<file path="config.mk">
export PLATFORM = asap7
export DESIGN_NAME = velocity_reflector
export DESIGN_NICKNAME = d
export VERILOG_FILES = /design/src/rtl/billiard_fx_pkg.sv /design/src/rtl/fx_mul_sat.sv /design/src/rtl/velocity_reflector.sv
export SDC_FILE = /design/constraint.sdc
export NUM_CORES = 2
export LEC_CHECK = 0
export BUFFER_PORTS_ARGS = -buffer_cell BUFx2_ASAP7_75t_R
export CAP_MARGIN = 30
export CORE_ASPECT_RATIO = 1.4
export CORE_MARGIN = 3
export CORE_UTILIZATION = 58
export CORNER = TC
export CTS_BUF_LIST = BUFx4_ASAP7_75t_R BUFx8_ASAP7_75t_R
export DETAILED_ROUTE_END_ITERATION = 10
export GPL_TIMING_DRIVEN = 0
export PLACE_DENSITY = 0.77
export SLEW_MARGIN = 20
export SYNTH_ARGS = -nofsm -noshare
export SYNTH_HDL_FRONTEND = slang
export SYNTH_SLANG_ARGS = --single-unit
</file>
<file path="constraint.sdc">
# times in ps, capacitances in fF
create_clock -name clk -period 2260 [get_ports clk]
set_input_delay 113 -clock clk [delete_from_list [all_inputs] [get_ports clk]]
set_output_delay 113 -clock clk [all_outputs]
set_load 10 [all_outputs]
</file>
<file path="src/rtl/billiard_fx_pkg.sv">
// Shared fixed-point constants and FSM state encoding for the billiard physics datapath.
package billiard_fx_pkg;

  localparam int unsigned WIDTH      = 32;
  localparam int unsigned FRAC_WIDTH = 30;

  localparam logic [WIDTH-1:0] FX_ONE = {{(WIDTH-FRAC_WIDTH-1){1'b0}}, 1'b1, {FRAC_WIDTH{1'b0}}};
  localparam logic [WIDTH-1:0] FX_MAX = {1'b0, {(WIDTH-1){1'b1}}};
  localparam logic [WIDTH-1:0] FX_MIN = {1'b1, {(WIDTH-1){1'b0}}};

  typedef enum logic [2:0] {
    IDLE,
    MUL_X,
    MUL_Y,
    UPD_X,
    UPD_Y,
    DONE
  } state_t;

endpackage

</file>
<file path="src/rtl/fx_mul_sat.sv">
// Combinational signed fixed-point multiply, floor-truncated, saturating to the word range.
module fx_mul_sat #(
  parameter int unsigned WIDTH      = billiard_fx_pkg::WIDTH,
  parameter int unsigned FRAC_WIDTH = billiard_fx_pkg::FRAC_WIDTH
) (
  input  logic [WIDTH-1:0] a,
  input  logic [WIDTH-1:0] b,
  output logic [WIDTH-1:0] y,
  output logic             sat
);

  localparam int unsigned PW   = 2 * WIDTH;
  localparam int unsigned TOP  = FRAC_WIDTH + WIDTH - 1;
  localparam int unsigned HI_W = PW - TOP;
  localparam logic [WIDTH-1:0] POS_LIM = {1'b0, {(WIDTH-1){1'b1}}};
  localparam logic [WIDTH-1:0] NEG_LIM = {1'b1, {(WIDTH-1){1'b0}}};

  logic signed [PW-1:0] ea;
  logic signed [PW-1:0] eb;
  logic signed [PW-1:0] prod;
  logic [HI_W-1:0]      hi;
  logic                 unused_lsb;

  // Full-width product; overflow when the bits above the result's sign bit disagree.
  always_comb begin
    ea   = {{WIDTH{a[WIDTH-1]}}, a};
    eb   = {{WIDTH{b[WIDTH-1]}}, b};
    prod = ea * eb;
    hi   = prod[PW-1:TOP];
    sat  = ~((&hi) | ~(|hi));
    if (sat) begin
      y = prod[PW-1] ? NEG_LIM : POS_LIM;
    end else begin
      y = prod[TOP:FRAC_WIDTH];
    end
  end

  assign unused_lsb = ^prod[FRAC_WIDTH-1:0];

endmodule

</file>
<file path="src/rtl/velocity_reflector.sv">
// Reflects an approaching velocity about a unit contact normal using one shared multiplier.
module velocity_reflector #(
  parameter int unsigned WIDTH      = billiard_fx_pkg::WIDTH,
  parameter int unsigned FRAC_WIDTH = billiard_fx_pkg::FRAC_WIDTH
) (
  input  logic             clk,
  input  logic             rst_n,
  input  logic             in_valid,
  output logic             in_ready,
  input  logic [WIDTH-1:0] vx,
  input  logic [WIDTH-1:0] vy,
  input  logic [WIDTH-1:0] nx,
  input  logic [WIDTH-1:0] ny,
  output logic             out_valid,
  input  logic             out_ready,
  output logic [WIDTH-1:0] vx_out,
  output logic [WIDTH-1:0] vy_out,
  output logic             out_reflected,
  output logic             out_sat
);

  import billiard_fx_pkg::*;

  localparam logic [WIDTH-1:0] POS_LIM = {1'b0, {(WIDTH-1){1'b1}}};
  localparam logic [WIDTH-1:0] NEG_LIM = {1'b1, {(WIDTH-1){1'b0}}};

  state_t           state, state_n;
  logic [WIDTH-1:0] vx_r, vy_r, nx_r, ny_r;
  logic [WIDTH-1:0] vx_n, vy_n, nx_n, ny_n;
  logic [WIDTH-1:0] acc, acc_n;
  logic [WIDTH-1:0] k, k_n;
  logic             sat, sat_n;
  logic [WIDTH-1:0] vx_out_n, vy_out_n;
  logic             refl_n, out_sat_n, out_valid_n, in_ready_n;

  logic [WIDTH-1:0] mul_a, mul_b, mul_y;
  logic             mul_sat;
  logic [WIDTH:0]   add_res;
  logic [WIDTH:0]   dbl_res;

  // Saturating add/sub; MSB of the result flags a clamp.
  function automatic logic [WIDTH:0] add_sat(input logic [WIDTH-1:0] a,
                                             input logic [WIDTH-1:0] b,
                                             input logic             sub);
    logic [WIDTH:0] s;
    if (sub) s = {a[WIDTH-1], a} - {b[WIDTH-1], b};
    else     s = {a[WIDTH-1], a} + {b[WIDTH-1], b};
    if (s[WIDTH] != s[WIDTH-1]) add_sat = {1'b1, (s[WIDTH] ? NEG_LIM : POS_LIM)};
    else                        add_sat = {1'b0, s[WIDTH-1:0]};
  endfunction

  fx_mul_sat #(
    .WIDTH      (WIDTH),
    .FRAC_WIDTH (FRAC_WIDTH)
  ) u_mul (
    .a   (mul_a),
    .b   (mul_b),
    .y   (mul_y),
    .sat (mul_sat)
  );

  // Multiplier operand selection by datapath step.
  always_comb begin
    mul_a = '0;
    mul_b = '0;
    case (state)
      MUL_X: begin mul_a = vx_r; mul_b = nx_r; end
      MUL_Y: begin mul_a = vy_r; mul_b = ny_r; end
      UPD_X: begin mul_a = k;    mul_b = nx_r; end
      UPD_Y: begin mul_a = k;    mul_b = ny_r; end
      default: ;
    endcase
  end

  // Next-state and datapath update.
  always_comb begin
    state_n  = state;
    vx_n     = vx_r;
    vy_n     = vy_r;
    nx_n     = nx_r;
    ny_n     = ny_r;
    acc_n    = acc;
    k_n      = k;
    sat_n    = sat;
    vx_out_n = vx_out;
    vy_out_n = vy_out;
    refl_n   = out_reflected;
    add_res  = '0;
    dbl_res  = '0;
    case (state)
      IDLE: begin
        if (in_valid && in_ready) begin
          vx_n    = vx;
          vy_n    = vy;
          nx_n    = nx;
          ny_n    = ny;
          acc_n   = '0;
          sat_n   = 1'b0;
          state_n = MUL_X;
        end
      end
      MUL_X: begin
        acc_n   = mul_y;
        sat_n   = sat | mul_sat;
        state_n = MUL_Y;
      end
      MUL_Y: begin
        add_res = add_sat(acc, mul_y, 1'b0);
        sat_n   = sat | mul_sat | add_res[WIDTH];
        if (!add_res[WIDTH-1]) begin
          vx_out_n = vx_r;
          vy_out_n = vy_r;
          refl_n   = 1'b0;
          state_n  = DONE;
        end else begin
          dbl_res = add_sat(add_res[WIDTH-1:0], add_res[WIDTH-1:0], 1'b0);
          k_n     = dbl_res[WIDTH-1:0];
          sat_n   = sat | mul_sat | add_res[WIDTH] | dbl_res[WIDTH];
          state_n = UPD_X;
        end
      end
      UPD_X: begin
        add_res  = add_sat(vx_r, mul_y, 1'b1);
        vx_out_n = add_res[WIDTH-1:0];
        sat_n    = sat | mul_sat | add_res[WIDTH];
        state_n  = UPD_Y;
      end
      UPD_Y: begin
        add_res  = add_sat(vy_r, mul_y, 1'b1);
        vy_out_n = add_res[WIDTH-1:0];
        sat_n    = sat | mul_sat | add_res[WIDTH];
        refl_n   = 1'b1;
        state_n  = DONE;
      end
      DONE: begin
        if (out_ready) state_n = IDLE;
      end
      default: state_n = IDLE;
    endcase
    out_valid_n = (state_n == DONE);
    in_ready_n  = (state_n == IDLE);
    out_sat_n   = (state_n == DONE) ? sat_n : out_sat;
  end

  // State and output registers; reset aborts any transaction in flight.
  always_ff @(posedge clk or negedge rst_n) begin
    if (!rst_n) begin
      state         <= IDLE;
      vx_r          <= '0;
      vy_r          <= '0;
      nx_r          <= '0;
      ny_r          <= '0;
      acc           <= '0;
      k             <= '0;
      sat           <= 1'b0;
      vx_out        <= '0;
      vy_out        <= '0;
      out_reflected <= 1'b0;
      out_sat       <= 1'b0;
      out_valid     <= 1'b0;
      in_ready      <= 1'b0;
    end else begin
      state         <= state_n;
      vx_r          <= vx_n;
      vy_r          <= vy_n;
      nx_r          <= nx_n;
      ny_r          <= ny_n;
      acc           <= acc_n;
      k             <= k_n;
      sat           <= sat_n;
      vx_out        <= vx_out_n;
      vy_out        <= vy_out_n;
      out_reflected <= refl_n;
      out_sat       <= out_sat_n;
      out_valid     <= out_valid_n;
      in_ready      <= in_ready_n;
    end
  end

endmodule

</file>
==> out/qor.txt <==
Crit. End Element = flip-flop
Post-synth top area cell = FAx1
Main flop type after synthesis = DFFASRHQNx1
Top-area cell type share of the netlist area = 25.79%
Post-Synthesis Mean Instance Area = 0.1120 um2
Largest net degree at the start of global routing = 83
Seq. cell area = 100.1 um2
Worst R2R Path Depth = 58
Crit Reg-Reg Endpoint = vx_out[10]
Peak fanout along the critical path = 19
Area grow syn2layout = 6.208%
Slew Limit Fails = 0
Number of diodes = 0
Post-Synthesis Cell Area = 820.9 um2
Clk_skew = 9.257 ps
Layout cell share with drive strength beyond 1 = 30.56%
Critical Path RT = 2333 ps
Worst skew pair latency = 96 ps
Via Count = 63,749
Ys async rst share = 100.0%
Die W = 37.79 um
Final Cycle Share = 98.28%
Clock-pin transition on the worst setup and hold timing paths = 17 ps
Unique masters post-synth = 49
1st-pass router iterations = 5
Number of global-route vias before repair = 61,333
DRC errors left = 0
Vias per cell = 7.693
H-tree depth = 1
Synth Instances = 7,331
Hold_buf cts = 0
Register area share after synthesis = 12.19%
Multi-input logic area = 606.2 um2
Yosys warning total = 1
Status = finished clean
Critical Path Max Stage Delay = 122 ps
R2R Setup Slk = 39 ps
Final HPWL DP = 22,140 um
Slowest cell on the critical path = FAx1
Port bufs = 199
Filler cells = 7,631
Die Y = 50.51 um
DP Area = 860.5 um2
Fmax = 450.2 MHz
Hold Vio Cnt, Final = 0
WL final = 25,590 um
RePlAce Congestion = 0.7197
Global-route wire length before repair = 36,790 um
Aggregate global routing overflow = 0
Total Nets Final = 9,024
Die area = 1909 um2
Gr usage total = 15.84%
Hold Path Class = input port to async pin
Initial Util = 58.74%
Setup slack at placement = -29.94 ps
Routed WL per cell = 3.088 um
CTS Root Cell = BUFx8
Site Rows = 163
Routed Antenna Nets = 0
RSZ-0062 raised after global routing = no
Final min period = 2221 ps
Finished Cell Area = 871.8 um2
Utilization after layout = 62.39%
CTS sink cnt = 264
# setup viols final = 0
Critical path arrival = 2294 ps
CP startpoint kind = flip-flop
TritonCTS clock tree = built
Core area = 1397 um2
CTS Buffer Depth = 3
Worst-Margin Slew = 226.9 ps
Max_cap viols = 0
Worst r2r src = state[0]
Most area-consuming cells after synthesis = FAx1, DFFASRHQNx1, INVx1, NOR2x1, XNOR2x2
Yosys reg bits = 264
Setup ws final = 38.97 ps
CTS buffer count = 31
Type of the worst setup path = flip-flop to flip-flop
Slew Limit Headroom = 29.09%
IO Count = 200
Initial drt markers = 1,500
[kinds of logic (layout without fill, tap and decap cells)]
group	after synthesis	count (layout)	share of synthesized area [%]
adder cells (fa/ha/maj)	1215	1215	28.63
AO/OA/AOI/OAI	985	985	13.61
AND/OR/NAND/NOR	2095	2095	22.73
buffers and inverters	2317	2602	13.96
other	1	264	0.005329
flip-flops	264	264	12.19
XOR/XNOR	454	454	8.872
[what timing repair did]
item / 4_1_cts / 5_1_grt
setup endpoints to repair: 62 / 64
setup buffers: 6 / 21
pin swaps: 4 / 21
resized for setup: 0 / 7
[worst max-delay path by stage]
stage	from	endpoint	slack, ps	depth (start not counted)
3_3_place_gp	state[0]	vy_out[2]	-2	56
3_5_place_dp	state[0]	vy_out[2]	-30	56
2_1_floorplan	state[0]	vy_out[2]	264	48
6_report	state[0]	vx_out[10]	39	58
5_1_grt	state[0]	vx_out[17]	0.9	60
4_1_cts	state[0]	vx_out[5]	2	59
[critical path, delay by kind of cell (launching register included)]
family / cells / cell delay [ps]
simple gates: 12 / 347
xor+xnor: 1 / 61
buf+inv: 19 / 607
fa+ha+maj: 10 / 538
compound gates: 16 / 529
flops: 1 / 77
[cell usage in the layout, fill, tap and decap left out, drive strengths merged, types with 25 or more instances in the layout]
cell / Yosys / final
XNOR2: 304 / 304
OA21: 168 / 168
MAJ: 178 / 178
OR3: 151 / 151
AND2: 224 / 224
INV: 1895 / 1902
AND3: 111 / 111
OR2: 487 / 487
XOR2: 150 / 150
AO31: 29 / 29
BUF: 422 / 699
OA211: 48 / 48
OA22: 72 / 72
AO22: 25 / 25
AO21: 387 / 387
OAI21: 66 / 66
OAI22: 50 / 50
OR4: 51 / 51
AOI21: 67 / 67
FA: 1037 / 1037
DFFASRHQN: 264 / 264
NAND2: 172 / 172
NOR2: 846 / 846
TIEHI: 1 / 264
[final cells by class]
| cell class | count | area share (%) |
|---|---|---|
| buffer | 420 | 3.626 |
| clock buffer | 49 | 0.9248 |
| clock inverter | 8 | 0.09867 |
| inverter | 1895 | 9.516 |
| multi-input combinational | 4749 | 69.53 |
| sequential | 264 | 11.48 |
| tap | 408 | 1.365 |
| tie | 264 | 1.325 |
| timing repair buffer | 230 | 2.134 |
[stage by stage]
step | TNS, ps | hold slack [ps] | instances
after CTS | 0 | 20.69 | 8268
after floorplan | 0 | 54.78 | 7594
after global placement | -5.015 | 57.42 | 8201
after detailed placement | -1438 | 56.83 | 8205
after global routing | 0 | 20.50 | 8287
final | 0 | 21.74 | 8287
[sequential cells by signal, indices dropped and copies added (netlist names), 3 cells and up]
register and flops:
vx_r 32, nx_r 32, k 32, vy_r 32
ny_r 32, vx_out 32, acc 32, state 3
vy_out 32
[synthesized netlist by cell type (66+ instances only)]
cell         number
OA22x2           72
OA21x2          168
OAI21x1          66
XNOR2x2         303
AO21x1          385
FAx1           1037
MAJx2           178
XOR2x2          150
OR2x2           487
NAND2x1         168
INVx1          1894
DFFASRHQNx1     264
AND3x1          111
AOI21x1          67
NOR2x1          846
BUFx2           397
OR3x1           151
AND2x2          222
[metal layers]
metal	track usage [%]	up-vias	part of all wire, %	routed length, um
M7	0.5589	-	0.46	118
M6	0.05107	25	0.13	32
M5	10.30	50	11	2891
M4	4.933	1251	15	3736
M3	35.00	6101	52	13280
M2	26.64	35925	22	5526
M1	-	20397	-	-
Power is not shown: default switching activity piles up to over one toggle a cycle in this logic, so the estimate is an artifact.
